[config.mk]
export PLATFORM = asap7
export DESIGN_NAME = ysyx_22040386_alu_seq_flat
export DESIGN_NICKNAME = d
export VERILOG_FILES = /design/src/rtl/ysyx_22040386_alu_seq_pkg.sv /design/src/rtl/ysyx_22040386_alu_seq_if.sv /design/src/rtl/ysyx_22040386_alu_seq_alucontrol.sv /design/src/rtl/ysyx_22040386_alu_seq.sv /design/src/flat_wrapper.sv
export SDC_FILE = /design/constraint.sdc
export NUM_CORES = 1
export LEC_CHECK = 0
export BUFFER_PORTS_ARGS = -buffer_cell BUFx2_ASAP7_75t_R
export CORE_MARGIN = 1.2
export CORE_UTILIZATION = 49
export CORNER = TC
export DETAILED_ROUTE_END_ITERATION = 12
export GPL_ROUTABILITY_DRIVEN = 0
export PLACE_DENSITY_LB_ADDON = 0.05
export SYNTH_ARGS = -nofsm -noshare
export SYNTH_HDL_FRONTEND = slang
export SYNTH_SLANG_ARGS = --single-unit
[constraint.sdc]
# times in ps, capacitances in fF
create_clock -name clk -period 1440 [get_ports clk]
set_clock_uncertainty 5 [all_clocks]
set_input_delay 288 -clock clk [delete_from_list [all_inputs] [get_ports clk]]
set_output_delay 288 -clock clk [all_outputs]
set_load 5 [all_outputs]
[src/rtl/ysyx_22040386_alu_seq_pkg.sv]
// Shared constants for the execute sequencer: instruction classes, ALU
// control codes, ALUop selectors and the sequencer state encoding.
package ysyx_22040386_alu_pkg;

  localparam logic [2:0] CLS_R    = 3'd0;
  localparam logic [2:0] CLS_I    = 3'd1;
  localparam logic [2:0] CLS_B    = 3'd2;
  localparam logic [2:0] CLS_JAL  = 3'd3;
  localparam logic [2:0] CLS_JALR = 3'd4;

  localparam logic [4:0] ALU_ADD  = 5'b00000;
  localparam logic [4:0] ALU_SUB  = 5'b10000;
  localparam logic [4:0] ALU_SLL  = 5'b00100;
  localparam logic [4:0] ALU_SLT  = 5'b11111;
  localparam logic [4:0] ALU_SLTU = 5'b10111;
  localparam logic [4:0] ALU_XOR  = 5'b00011;
  localparam logic [4:0] ALU_SRL  = 5'b00101;
  localparam logic [4:0] ALU_SRA  = 5'b10110;
  localparam logic [4:0] ALU_OR   = 5'b00010;
  localparam logic [4:0] ALU_AND  = 5'b00001;

  localparam logic [1:0] ALUOP_ADD = 2'b00;
  localparam logic [1:0] ALUOP_I   = 2'b01;
  localparam logic [1:0] ALUOP_R   = 2'b10;
  localparam logic [1:0] ALUOP_B   = 2'b11;

  // funct7 pattern that selects sub / sra
  localparam logic [6:0] F7_ALT = 7'b0100000;

  typedef enum logic [1:0] {ST_IDLE, ST_OP1, ST_OP2, ST_DONE} state_t;

endpackage

[src/rtl/ysyx_22040386_alu_seq_if.sv]
// Handshake and ALU-side bundle of the execute sequencer. slave = sequencer,
// master = the surrounding pipeline (decode, ALU, writeback).
interface ysyx_22040386_alu_seq_if #(parameter int XLEN = 64);
  logic            in_valid;
  logic            in_ready;
  logic [2:0]      in_class;
  logic [2:0]      in_funct3;
  logic [6:0]      in_funct7;
  logic [XLEN-1:0] in_pc;
  logic [XLEN-1:0] in_rs1;
  logic [XLEN-1:0] in_rs2;
  logic [XLEN-1:0] in_imm;
  logic [XLEN-1:0] alu_a;
  logic [XLEN-1:0] alu_b;
  logic [4:0]      alu_ctr;
  logic [XLEN-1:0] alu_result;
  logic            out_valid;
  logic            out_ready;
  logic [XLEN-1:0] out_rd_data;
  logic [XLEN-1:0] out_next_pc;
  logic            out_taken;

  modport slave (
    input  in_valid, in_class, in_funct3, in_funct7, in_pc, in_rs1, in_rs2, in_imm,
    input  alu_result, out_ready,
    output in_ready, alu_a, alu_b, alu_ctr, out_valid, out_rd_data, out_next_pc, out_taken
  );

  modport master (
    output in_valid, in_class, in_funct3, in_funct7, in_pc, in_rs1, in_rs2, in_imm,
    output alu_result, out_ready,
    input  in_ready, alu_a, alu_b, alu_ctr, out_valid, out_rd_data, out_next_pc, out_taken
  );
endinterface

[src/rtl/ysyx_22040386_alu_seq_alucontrol.sv]
// Maps ALUop plus funct3/funct7 to the 5-bit ALU control code.
module ysyx_22040386_ALUcontrol
  import ysyx_22040386_alu_pkg::*;
(
  input  logic [1:0] alu_op,
  input  logic [2:0] funct3,
  input  logic [6:0] funct7,
  output logic [4:0] alu_ctr
);
  logic alt;
  assign alt = (funct7 == F7_ALT);

  // R and I share the table; only I-type funct3 000 ignores funct7
  always_comb begin
    alu_ctr = ALU_ADD;
    case (alu_op)
      ALUOP_R, ALUOP_I: begin
        case (funct3)
          3'b000: alu_ctr = (alu_op == ALUOP_R && alt) ? ALU_SUB : ALU_ADD;
          3'b001: alu_ctr = ALU_SLL;
          3'b010: alu_ctr = ALU_SLT;
          3'b011: alu_ctr = ALU_SLTU;
          3'b100: alu_ctr = ALU_XOR;
          3'b101: alu_ctr = alt ? ALU_SRA : ALU_SRL;
          3'b110: alu_ctr = ALU_OR;
          default: alu_ctr = ALU_AND;
        endcase
      end
      ALUOP_B: begin
        case (funct3)
          3'b000, 3'b001: alu_ctr = ALU_SUB;
          3'b100, 3'b101: alu_ctr = ALU_SLT;
          3'b110, 3'b111: alu_ctr = ALU_SLTU;
          default:        alu_ctr = ALU_ADD;
        endcase
      end
      default: alu_ctr = ALU_ADD;
    endcase
  end
endmodule

[src/rtl/ysyx_22040386_alu_seq.sv]
// Multi-cycle execute sequencer owning the shared ALU: one or two ALU passes
// per instruction, result handed to writeback over valid/ready.
module ysyx_22040386_alu_seq
  import ysyx_22040386_alu_pkg::*;
#(
  parameter int XLEN = 64
) (
  input logic                    clk,
  input logic                    rst,
  ysyx_22040386_alu_seq_if.slave bus
);
  state_t state, state_nxt;

  logic [2:0]      r_cls, r_f3;
  logic [6:0]      r_f7;
  logic [XLEN-1:0] r_pc, r_rs1, r_rs2, r_imm;
  logic [XLEN-1:0] rd_q, npc_q;
  logic            taken_q;

  logic [1:0]      alu_op;
  logic [4:0]      ctl_ctr;
  logic [XLEN-1:0] a_d, b_d, pc4;
  logic [4:0]      ctr_d;
  logic            br_take, need_op2;

  assign pc4 = r_pc + XLEN'(4);

  assign bus.in_ready    = (state == ST_IDLE);
  assign bus.out_valid   = (state == ST_DONE);
  assign bus.out_rd_data = rd_q;
  assign bus.out_next_pc = npc_q;
  assign bus.out_taken   = taken_q;
  assign bus.alu_a       = a_d;
  assign bus.alu_b       = b_d;
  assign bus.alu_ctr     = ctr_d;

  // ALUop only decodes funct fields on the first pass; everything else is add
  always_comb begin
    alu_op = ALUOP_ADD;
    if (state == ST_OP1) begin
      case (r_cls)
        CLS_R:   alu_op = ALUOP_R;
        CLS_I:   alu_op = ALUOP_I;
        CLS_B:   alu_op = ALUOP_B;
        default: alu_op = ALUOP_ADD;
      endcase
    end
  end

  ysyx_22040386_ALUcontrol u_ctl (
    .alu_op  (alu_op),
    .funct3  (r_f3),
    .funct7  (r_f7),
    .alu_ctr (ctl_ctr)
  );

  // ALU operand/control drive; zero outside the two passes and for reserved class
  always_comb begin
    a_d   = '0;
    b_d   = '0;
    ctr_d = ALU_ADD;
    if (state == ST_OP1) begin
      case (r_cls)
        CLS_R:           begin a_d = r_rs1; b_d = r_rs2;       ctr_d = ctl_ctr; end
        CLS_I:           begin a_d = r_rs1; b_d = r_imm;       ctr_d = ctl_ctr; end
        CLS_B:           begin a_d = r_rs1; b_d = r_rs2;       ctr_d = ctl_ctr; end
        CLS_JAL, CLS_JALR: begin a_d = r_pc; b_d = XLEN'(4);   ctr_d = ALU_ADD; end
        default: ;
      endcase
    end else if (state == ST_OP2) begin
      a_d   = (r_cls == CLS_JALR) ? r_rs1 : r_pc;
      b_d   = r_imm;
      ctr_d = ALU_ADD;
    end
  end

  // branch outcome from the first-pass compare result
  always_comb begin
    br_take = 1'b0;
    case (r_f3)
      3'b000:         br_take = (bus.alu_result == '0);
      3'b001:         br_take = (bus.alu_result != '0);
      3'b100, 3'b110: br_take =  bus.alu_result[0];
      3'b101, 3'b111: br_take = ~bus.alu_result[0];
      default:        br_take = 1'b0;
    endcase
  end

  assign need_op2 = (r_cls == CLS_JAL) || (r_cls == CLS_JALR) || (r_cls == CLS_B && br_take);

  // next-state selection
  always_comb begin
    state_nxt = state;
    case (state)
      ST_IDLE: if (bus.in_valid)  state_nxt = ST_OP1;
      ST_OP1:  state_nxt = need_op2 ? ST_OP2 : ST_DONE;
      ST_OP2:  state_nxt = ST_DONE;
      ST_DONE: if (bus.out_ready) state_nxt = ST_IDLE;
      default: state_nxt = ST_IDLE;
    endcase
  end

  // state register
  always_ff @(posedge clk or posedge rst) begin
    if (rst) state <= ST_IDLE;
    else     state <= state_nxt;
  end

  // field capture on accept, result capture on the edge leaving each pass
  always_ff @(posedge clk or posedge rst) begin
    if (rst) begin
      r_cls <= '0; r_f3 <= '0; r_f7 <= '0;
      r_pc  <= '0; r_rs1 <= '0; r_rs2 <= '0; r_imm <= '0;
      rd_q  <= '0; npc_q <= '0; taken_q <= 1'b0;
    end else begin
      case (state)
        ST_IDLE: if (bus.in_valid) begin
          r_cls <= bus.in_class;  r_f3  <= bus.in_funct3; r_f7 <= bus.in_funct7;
          r_pc  <= bus.in_pc;     r_rs1 <= bus.in_rs1;
          r_rs2 <= bus.in_rs2;    r_imm <= bus.in_imm;
        end
        ST_OP1: begin
          case (r_cls)
            CLS_R, CLS_I: begin rd_q <= bus.alu_result; npc_q <= pc4; taken_q <= 1'b0; end
            CLS_B: begin
              rd_q    <= '0;
              taken_q <= br_take;
              if (!br_take) npc_q <= pc4;
            end
            CLS_JAL, CLS_JALR: begin rd_q <= bus.alu_result; taken_q <= 1'b1; end
            default: begin rd_q <= '0; npc_q <= pc4; taken_q <= 1'b0; end
          endcase
        end
        ST_OP2: npc_q <= (r_cls == CLS_JALR) ? (bus.alu_result & ~XLEN'(1)) : bus.alu_result;
        default: ;
      endcase
    end
  end
endmodule

[src/flat_wrapper.sv]
// flat-port wrapper written by rule: the top's interface ports become plain ports
module ysyx_22040386_alu_seq_flat import ysyx_22040386_alu_pkg::*;
#(
  parameter int XLEN = 64
)
  (clk, rst, bus_in_valid, bus_in_class, bus_in_funct3, bus_in_funct7, bus_in_pc, bus_in_rs1, bus_in_rs2, bus_in_imm, bus_alu_result, bus_out_ready, bus_in_ready, bus_alu_a, bus_alu_b, bus_alu_ctr, bus_out_valid, bus_out_rd_data, bus_out_next_pc, bus_out_taken);
  ysyx_22040386_alu_seq_if #(.XLEN(XLEN)) bus_i ();
  input logic clk;
  input logic rst;
  input wire logic [$bits(bus_i.in_valid)-1:0] bus_in_valid;
  input wire logic [$bits(bus_i.in_class)-1:0] bus_in_class;
  input wire logic [$bits(bus_i.in_funct3)-1:0] bus_in_funct3;
  input wire logic [$bits(bus_i.in_funct7)-1:0] bus_in_funct7;
  input wire logic [$bits(bus_i.in_pc)-1:0] bus_in_pc;
  input wire logic [$bits(bus_i.in_rs1)-1:0] bus_in_rs1;
  input wire logic [$bits(bus_i.in_rs2)-1:0] bus_in_rs2;
  input wire logic [$bits(bus_i.in_imm)-1:0] bus_in_imm;
  input wire logic [$bits(bus_i.alu_result)-1:0] bus_alu_result;
  input wire logic [$bits(bus_i.out_ready)-1:0] bus_out_ready;
  output wire logic [$bits(bus_i.in_ready)-1:0] bus_in_ready;
  output wire logic [$bits(bus_i.alu_a)-1:0] bus_alu_a;
  output wire logic [$bits(bus_i.alu_b)-1:0] bus_alu_b;
  output wire logic [$bits(bus_i.alu_ctr)-1:0] bus_alu_ctr;
  output wire logic [$bits(bus_i.out_valid)-1:0] bus_out_valid;
  output wire logic [$bits(bus_i.out_rd_data)-1:0] bus_out_rd_data;
  output wire logic [$bits(bus_i.out_next_pc)-1:0] bus_out_next_pc;
  output wire logic [$bits(bus_i.out_taken)-1:0] bus_out_taken;
  assign bus_i.in_valid = bus_in_valid;
  assign bus_i.in_class = bus_in_class;
  assign bus_i.in_funct3 = bus_in_funct3;
  assign bus_i.in_funct7 = bus_in_funct7;
  assign bus_i.in_pc = bus_in_pc;
  assign bus_i.in_rs1 = bus_in_rs1;
  assign bus_i.in_rs2 = bus_in_rs2;
  assign bus_i.in_imm = bus_in_imm;
  assign bus_i.alu_result = bus_alu_result;
  assign bus_i.out_ready = bus_out_ready;
  assign bus_in_ready = bus_i.in_ready;
  assign bus_alu_a = bus_i.alu_a;
  assign bus_alu_b = bus_i.alu_b;
  assign bus_alu_ctr = bus_i.alu_ctr;
  assign bus_out_valid = bus_i.out_valid;
  assign bus_out_rd_data = bus_i.out_rd_data;
  assign bus_out_next_pc = bus_i.out_next_pc;
  assign bus_out_taken = bus_i.out_taken;
  ysyx_22040386_alu_seq #(.XLEN(XLEN)) u_core (.clk(clk), .rst(rst), .bus(bus_i));
endmodule
==> flow_summary_export.csv, run 1 <==
group,metric,value,unit
hold_path,min_to,"u_core.bus.out_next_pc[3]",
setup_path,crit_path_end_kind,"output port",
final_layout,area_growth,23.4,%
final_layout,antenna_cells,0,
synth,yosysSeqAreaShare,0.530,
status,run_status,"complete, no violations",
clock_network,cts_max_level,1,
drt,wl_per_cell,2.95,microns
synth,ys_ff_latch,400,
clock_network,clockBufferDepth,3,
drt,vias,22300,
power_and_ir_drop,p_int,1.14,mW
power_and_ir_drop,comb_power_share,0.519,
synth,ys.flop_type,"DFFASRHQNx1",
setup_path,slowest_stage,"DFFASRHQNx1",
timing,fin_crit,951,ps
timing,slew_headroom,0.104,
power_and_ir_drop,switching_power,0.861,mW
power_and_ir_drop,swShare,0.430,
drt,drc,0,
setup_path,worstSetupPathType,"reg -> out",
clock_network,path_clk_slew,18,ps
synth,post-synth-top-count-cell,"DFFASRHQNx1",
setup_path,r2r_start,"u_core.state[0]",
clock_network,hold_buffers,0,
clock_network,clock_sinks,400,
synth,postSynthCellCount,1789,
setup_path,path_buf_inv,4,
power_and_ir_drop,p_leak,235,nW
synth,syn-cell-area,286,sq um
floorplan,die-area,706,sq um
synth,syn_area_per_cell,0.160,sq um
clock_network,cts_tree,"built",
synth,ys_top_cells_by_area,"DFFASRHQNx1, OA21x2, NAND2x1",
timing,hold_viol_final,0,
synth,synth_cell_types,31,
clock_network,root_buffer,"BUFx8",
hold_path,hold_start,"u_core.bus.out_next_pc[3]",
hold_path,hold_path_class,"reg -> reg",
grt,grt_pass1_vias,19400,
clock_network,cts_setup_buffers,0,
hold_path,holdPathStages,1,
placement,port-buffer-count,600,
clock_network,ctsResizeCount,0,
timing,final.setup.tns,0,ps
setup_path,r2r-end,"u_core.bus.out_next_pc[48]",
drt,antenna_left,0,
grt,grt_pass1_wl,12.2,mm
timing,rsz0062_at_grt,"no",
final_layout,drive_above_1_share,0.377,
floorplan,fp-row-count,88,
synth,synthTopCellsByCount,"DFFASRHQNx1, OA21x2, NAND2x1, INVx1, BUFx2",
final_layout,fill_cells,3151,
floorplan,core-area,572,sq um
power_and_ir_drop,ir_drop,2.35,mV
setup_path,critPathMaxFanout,67,
drt,drt-total-wl,8.47,mm
floorplan,die_y,26.6,microns
setup_path,max_stage_delay,152,ps
timing,worst_pin_slew,287,ps
timing,setup_violations,0,
floorplan,ioPinCount,601,
power_and_ir_drop,cellPowerDensity,5670,nW/um^2
final_layout,fin_nets,3016,
power_and_ir_drop,clkPwrFrac,0.122,
drt,drtPass1Iterations,4,
synth,synth_top_area_share,0.530,
grt,grt_use_total,0.139,
setup_path,crit_chain,"INVx1, NAND2x1, BUFx3, OR3x1, BUFx6f, NOR2x1, AO21x1, OA21x2, BUFx2",
grt,grt_start_max_net_pins,223,
timing,final.period_utilization,0.661,
timing,slew_violations,0,
clock_network,clkLatencyLatePin,96,ps
setup_path,crit_family,"buffers and inverters",
synth,async_reset_ff_frac,1.00,
flow_run,maxCapViolCount,0,
floorplan,start_util,0.500,
synth,yosys.area.top_type,"DFFASRHQNx1",
power_and_ir_drop,power_frac_seq,0.359,
drt,via_per_inst,7.77,
grt,overflow,0,
floorplan,dieWidth,26.6,microns
setup_path,worstRegToRegCells,9,
setup_path,rrSetupSlack,819,ps
setup_path,cp.required,1147,ps
setup_path,cp.arrival,658,ps
clock_network,cts_buffers,23,
placement,dpl.hpwl,6.52,mm
synth,yosysWarnings,1,
drt,drtIter0Drc,663,
timing,max_clock_freq,1.05,GHz
setup_path,cp-start-kind,"register",
timing,whs,53.6,ps
cells by family after synthesis:
kind of cell / synth area share
AND/OR/NAND/NOR: 0.137
AO/OA/AOI/OAI: 0.255
other: 0.000153
buffers and inverters: 0.0622
flip-flops: 0.530
XOR/XNOR: 0.0157
per-stage QoR:
step	setup slack (ps)	cells	util	instance area (sq um)	power (mW)
2_1_floorplan	33.4	2188	-	304	1.53
3_3_place_gp	618	2828	0.600	343	1.75
3_5_place_dp	604	2828	0.600	343	1.76
4_1_cts	502	2869	0.616	353	2.00
5_1_grt	468	2871	0.618	353	2.06
6_report	489	2871	0.618	353	2.01
worst register-to-register path, delay by kind of cell, from the launching register on:
family,cells,stage delay [ps]
AO/OA/AOI/OAI,2,169
buffers and inverters,3,156
flip-flops,1,152
AND/OR/NAND/NOR,4,133
registers in the layout, indices dropped and copies added (netlist names):
signal	cells
u_core.r_imm	64
u_core.r_rs1	64
u_core.bus.out_next_pc	64
u_core.r_rs2	64
u_core.bus.out_taken	1
u_core.state	2
u_core.r_f7	7
u_core.r_cls	3
u_core.r_f3	3
u_core.bus.out_rd_data	64
u_core.r_pc	64
area by class of cell:
class                   instances  area [sq um]  area share
flip-flops and latches        400           152       0.429
multi-input cells            1088           117       0.331
repair buffers                618          46.6       0.132
tie cells                     400          17.5      0.0495
clock buffers                  34          8.57      0.0243
inverters                     148          6.52      0.0184
well taps                     176          5.13      0.0145
clock inverters                 7         0.656     0.00186
power groups by stage:
stage	Sequential, mW	Combinational [mW]	Clock [mW]
6_report	0.719	1.04	0.245
3_5_place_dp	0.724	1.03	0
2_1_floorplan	0.681	0.846	0
3_3_place_gp	0.725	1.03	0
4_1_cts	0.717	1.04	0.245
5_1_grt	0.727	1.08	0.254
worst max path at each step:
stage	cells past startpoint	slack, ps	end	start
finish	9	489	bus_alu_ctr[1]	u_core.state[0]
global route	9	468	bus_alu_ctr[1]	u_core.state[0]
CTS	9	502	bus_alu_ctr[1]	u_core.state[0]
detailed placement	9	604	bus_alu_ctr[1]	u_core.state[0]
global placement	9	618	bus_alu_ctr[1]	u_core.state[0]
floorplan	1	33	u_core.bus.out_next_pc[0]	rst
layout by cell type, fill, tap and decap left out, types with 7 or more instances in the layout:
cell         count
OA21x2         277
AO21x1          48
OR2x2           10
AO32x1          31
OR5x1           18
OR4x1           30
BUFx10           7
AO221x1         30
INVx1          147
AND2x2          30
OAI21x1         20
AO22x1          67
BUFx16f         20
XOR2x2          24
AND3x1          31
DFFASRHQNx1    400
BUFx3            9
AOI21x1          9
OA211x2          8
OR3x1           28
TIEHIx1        400
BUFx2          604
NOR2x1           9
OAI22x1        130
NAND2x1        276
routing by layer:
layer	wire length (microns)	global-route usage	vias to the layer above	share of wire
M1	-	-	7595	-
M2	2800	0.314	12300	0.33
M3	3580	0.243	1982	0.42
M4	1380	0.0708	399	0.16
M5	702	0.0665	6	0.083
M6	5	0	2	0.00059
M7	1	0	-	0.00012
Note: power is estimated with default switching activity, not from simulation.
==> run 2, diff against run 1 <==
Settings changed: ABC_AREA set to 1, CORE_UTILIZATION 49 to 50.
Clock period 1440 ps to 828 ps, I/O delays scaled along.
==> flow_summary_export.csv, run 2 <==
group,metric,value,unit
flow_run,maxCapViolCount,0,
setup_path,crit_family,"compound AO/OA/AOI/OAI gates",
final_layout,fin_area,390,sq um
timing,fin_crit,765,ps
hold_path,hold_path_class,"reg -> reg",
drt,drtIter0Drc,761,
clock_network,ctsResizeCount,0,
status,run_status,"complete, no violations",
setup_path,crit_path_end_kind,"output port",
synth,yosys.area_share.simple,0.230,
synth,yosysSeqAreaShare,0.471,
final_layout,drive_above_1_share,0.228,
synth,async_reset_ff_frac,1.00,
placement,post_dp_cell_area,380,sq um
floorplan,start_util,0.507,
power_and_ir_drop,p_leak,247,nW
clock_network,cts_tree,"built",
setup_path,cp.required,657,ps
timing,final.setup.tns,0,ps
setup_path,path_buf_inv,2,
placement,dpl.hpwl,6.83,mm
synth,post-synth-top-count-cell,"INVx1",
synth,syn_area_per_cell,0.133,sq um
floorplan,die-area,771,sq um
timing,hold_viol_final,0,
final_layout,area_growth,21.2,%
setup_path,slowest_stage,"INVx1",
power_and_ir_drop,fin_total_pwr,3.65,mW
drt,wl_per_cell,2.55,microns
floorplan,fp-row-count,93,
clock_network,clkLatencyLatePin,96,ps
drt,drtPass1Iterations,4,
clock_network,root_buffer,"BUFx8",
grt,grt_pass1_vias,22500,
timing,rsz0062_at_grt,"no",
synth,yosys.area.top_type,"DFFASRHQNx1",
synth,ys_ff_latch,400,
setup_path,cp-start-kind,"register",
clock_network,path_clk_slew,19,ps
power_and_ir_drop,ir_drop,4.61,mV
setup_path,crit_chain,"NOR2x1, INVx1, NOR2x1, AO21x2, AO22x1, BUFx2",
grt,grt_pass1_wl,13.3,mm
floorplan,core-area,635,sq um
setup_path,cp_common_cell,"NOR2x1",
synth,ys.flop_type,"DFFASRHQNx1",
synth,synth-compound-area-share,0.190,
synth,syn-cell-area,322,sq um
drt,drc,0,
floorplan,die_y,27.8,microns
final_layout,final_util,0.614,
setup_path,critPathMaxFanout,64,
timing,max_clock_freq,1.31,GHz
drt,via_per_inst,7.01,
drt,vias,24900,
power_and_ir_drop,cellPowerDensity,9360,nW/um^2
floorplan,ioPinCount,601,
setup_path,worstSetupPathType,"reg -> out",
synth,synthTopCellsByCount,"INVx1, DFFASRHQNx1, NOR2x1, AO21x1, NAND2x1",
grt,grt_start_max_net_pins,167,
drt,antenna_left,0,
synth,yosysWarnings,1,
setup_path,max_stage_delay,104,ps
synth,synth_xor_area_frac,0.0135,
synth,synth_top_area_share,0.471,
final_layout,layout_common_cells,"BUFx2, INVx1, DFFASRHQNx1, TIEHIx1, NOR2x1",
synth,synth_cell_types,30,
timing,slew_headroom,0.0384,
placement,port-buffer-count,600,
final_layout,fin_nets,3640,
timing,worst_pin_slew,308,ps
drt,drt-total-wl,9.07,mm
synth,synth_comb_area_leader,"simple AND/OR/NAND/NOR gates",
timing,final.period_utilization,0.923,
clock_network,clock_sinks,400,
synth,postSynthCellCount,2415,
clock_network,cts_setup_buffers,0,
setup_path,cp.arrival,594,ps
clock_network,clockBufferDepth,3,
clock_network,hold_buffers,0,
synth,ys_top_cells_by_area,"DFFASRHQNx1, NOR2x1, AO21x1",
grt,overflow,0,
timing,setup_violations,0,
floorplan,dieWidth,27.8,microns
grt,grt_use_total,0.137,
final_layout,layout_commonest_cell,"BUFx2",
timing,slew_violations,0,
synth,synth_fa_ha_area_frac,0,
clock_network,cts_max_level,1,
final_layout,antenna_cells,0,
clock_network,cts_buffers,23,
## run 2: changes by cell type after synthesis, moves of 18 or more
| cell | delta |
|---|---|
| AND3x1 | +123 |
| AO21x1 | +319 |
| AO221x1 | -30 |
| AO32x1 | +35 |
| AOI21x1 | +60 |
| INVx1 | +279 |
| NAND2x1 | -104 |
| NOR2x1 | +376 |
| OA21x2 | -267 |
| OAI22x1 | -130 |
| OR3x1 | -26 |
| OR4x1 | -29 |
| OR5x1 | -18 |
## run 2: cell type report
cell class	count	area, sq um
Fill cell	3623	245
Sequential cell	400	152
Multi-Input combinational cell	1433	139
Timing Repair Buffer	618	46.4
Inverter	427	18.8
Tie cell	400	17.5
Clock buffer	34	8.86
Tap cell	233	6.79
Clock inverter	6	0.554
## run 2: cells by family after synthesis
kind of cell | after synthesis
flops | 400
compound gates | 608
simple gates | 798
other cells | 1
xor+xnor | 27
buf+inv | 581
## run 2: final timing paths
kind                                            start  depth (start not counted)  slack, ps                         end
setup / recovery                      u_core.state[1]                          6         63               bus_alu_a[63]
hold / removal             u_core.bus.out_next_pc[16]                          1         51  u_core.bus.out_next_pc[16]
setup reg to reg                      u_core.state[0]                          6        269            u_core.r_rs1[52]
hold reg to reg            u_core.bus.out_next_pc[16]                          1         51  u_core.bus.out_next_pc[16]
max in group asynchronous                         rst                          3        499  u_core.bus.out_rd_data[46]
min in group asynchronous                         rst                          2         85            u_core.r_rs2[11]
## run 2: stage by stage
step / hold slack, ps / instances / setup slack (ps)
global route: 51.7 / 3551 / 36.3
finish: 50.9 / 3551 / 63.5
global placement: 51.5 / 3510 / 194
CTS: 51.4 / 3550 / 76.2
detailed placement: 51.9 / 3510 / 180
floorplan: 49.8 / 2814 / 108
## run 2: layer usage
layer / routed length (microns) / share of wire / GRT usage / up-vias
M1: - / - / - / 9061
M2: 3060 / 0.34 / 0.315 / 13500
M3: 4020 / 0.44 / 0.255 / 1965
M4: 1410 / 0.16 / 0.0633 / 394
M5: 577 / 0.064 / 0.0491 / 4
M6: 0 / 0 / 0 / 0
M7: 0 / 0 / 0 / -
## run 2: power by group
part	internal (mW)	leakage (nW)	switching, mW
sequential	0.957	67.9	0.223
clock	0.227	14.4	0.205
combinational	0.780	165	1.25
total	1.96	247	1.68
## run 2: worst register-to-register path, stage delays in order (launching register included)
cell,delay (ps)
DFFASRHQNx1,67
BUFx3,70
AND3x1,134
BUFx10,69
BUFx24,88
NOR2x1,89
AO21x1,29
==> run 3, diff against run 2 <==
Settings changed: CORE_UTILIZATION 50 to 55, PLACE_DENSITY_LB_ADDON 0.05 to 0.2.
Clock period 828 ps to 744 ps, I/O delays scaled along.
==> flow_summary_export.csv, run 3 (synthesis results as in run 2) <==
group,metric,value,unit
setup_path,crit_chain,"INVx1, NOR2x1, BUFx3, INVx1, NOR2x1, AO21x2, AO22x1, BUFx2",
power_and_ir_drop,cellPowerDensity,10400,nW/um^2
drt,drc,0,
clock_network,ctsResizeCount,0,
timing,setup_slack,61.2,ps
drt,wl_per_cell,2.55,microns
final_layout,antenna_cells,0,
floorplan,core-area,580,sq um
drt,drtIter0Drc,739,
timing,final.setup.tns,0,ps
floorplan,fp-row-count,89,
placement,dpl.hpwl,6.83,mm
drt,drt-total-wl,8.95,mm
final_layout,stdcell_count,3504,
final_layout,layout_commonest_cell,"BUFx2",
timing,final.period_utilization,0.918,
clock_network,clockBufferDepth,3,
status,run_status,"complete, no violations",
grt,grt_use_total,0.147,
clock_network,cts_tree,"built",
setup_path,critPathMaxFanout,64,
grt,grt_pass1_wl,13.1,mm
flow_run,maxCapViolCount,0,
final_layout,final_util,0.670,
clock_network,cts_max_level,1,
placement,placed_cells,3466,
clock_network,clock_sinks,400,
timing,worst_pin_slew,246,ps
floorplan,die-area,707,sq um
grt,grt_start_max_net_pins,137,
floorplan,die_y,26.6,microns
setup_path,cp-start-kind,"register",
final_layout,fin_nets,3651,
setup_path,crit_path_end_kind,"output port",
timing,slew_headroom,0.232,
floorplan,ioPinCount,601,
drt,antenna_left,0,
clock_network,root_buffer,"BUFx8",
placement,pre_cts_ws,167,ps
clock_network,clkLatencyLatePin,99,ps
setup_path,cp.arrival,529,ps
final_layout,drive_above_1_share,0.229,
placement,port-buffer-count,600,
power_and_ir_drop,ir_drop,5.69,mV
setup_path,crit_family,"compound AO/OA/AOI/OAI gates",
timing,slew_violations,0,
timing,fin_crit,683,ps
timing,max_clock_freq,1.46,GHz
setup_path,cp.required,590,ps
floorplan,start_util,0.555,
setup_path,max_stage_delay,100,ps
final_layout,layout_common_cells,"BUFx2, INVx1, DFFASRHQNx1, TIEHIx1, NOR2x1",
clock_network,path_clk_slew,18,ps
floorplan,dieWidth,26.6,microns
hold_path,hold_path_class,"reg -> reg",
setup_path,worstSetupPathType,"reg -> out",
power_and_ir_drop,p_leak,247,nW
drt,vias,25200,
clock_network,cts_setup_buffers,0,
final_layout,area_growth,20.8,%
timing,hold_viol_final,0,
drt,via_per_inst,7.20,
power_and_ir_drop,fin_total_pwr,4.04,mW
timing,setup_violations,0,
grt,grt_pass1_vias,22600,
timing,rsz0062_at_grt,"no",
setup_path,slowest_stage,"AO21x2",
drt,drtPass1Iterations,4,
clock_network,hold_buffers,0,
clock_network,cts_buffers,23,
setup_path,path_buf_inv,4,
grt,overflow,0,
-- run 3: metrics by stage --
step	cell area (sq um)	hold WS, ps
final	389	50.8
after global routing	389	52.9
after CTS	388	51.4
after detailed placement	379	51.9
after global placement	379	51.4
after floorplan	339	49.8
-- run 3: worst paths after layout --
| kind | start | to | slack (ps) | cells after the start |
|---|---|---|---|---|
| max | u_core.state[0] | bus_alu_a[62] | 61 | 8 |
| min | u_core.bus.out_next_pc[27] | u_core.bus.out_next_pc[27] | 51 | 1 |
| max reg2reg | u_core.state[1] | u_core.bus.out_next_pc[49] | 223 | 10 |
| min reg2reg | u_core.bus.out_next_pc[27] | u_core.bus.out_next_pc[27] | 51 | 1 |
| max in group asynchronous | rst | u_core.bus.out_rd_data[46] | 437 | 4 |
| min in group asynchronous | rst | u_core.r_imm[19] | 65 | 2 |
-- run 3: layer usage --
layer  global-route usage  up-vias  wire [microns]
M3                  0.270     2313            3930
M6                      0        0               1
M5                 0.0448        8             486
M4                 0.0779      359            1680
M1                      -     9078               -
M2                  0.338    13500            2850
M7                      0        -               0
-- run 3: power breakdown --
group / internal [mW] / switching, mW
clock network: 0.224 / 0.230
logic: 0.868 / 1.40
registers: 1.07 / 0.251
-- run 3: cell type report --
| class | count | area, sq um |
|---|---|---|
| tie | 400 | 17.5 |
| inverter | 427 | 18.8 |
| tap | 178 | 5.19 |
| sequential | 400 | 152 |
| clock inverter | 8 | 0.977 |
| clock buffer | 29 | 7.74 |
| multi-input combinational | 1433 | 139 |
| fill | 3173 | 191 |
| timing repair buffer | 629 | 47.4 |
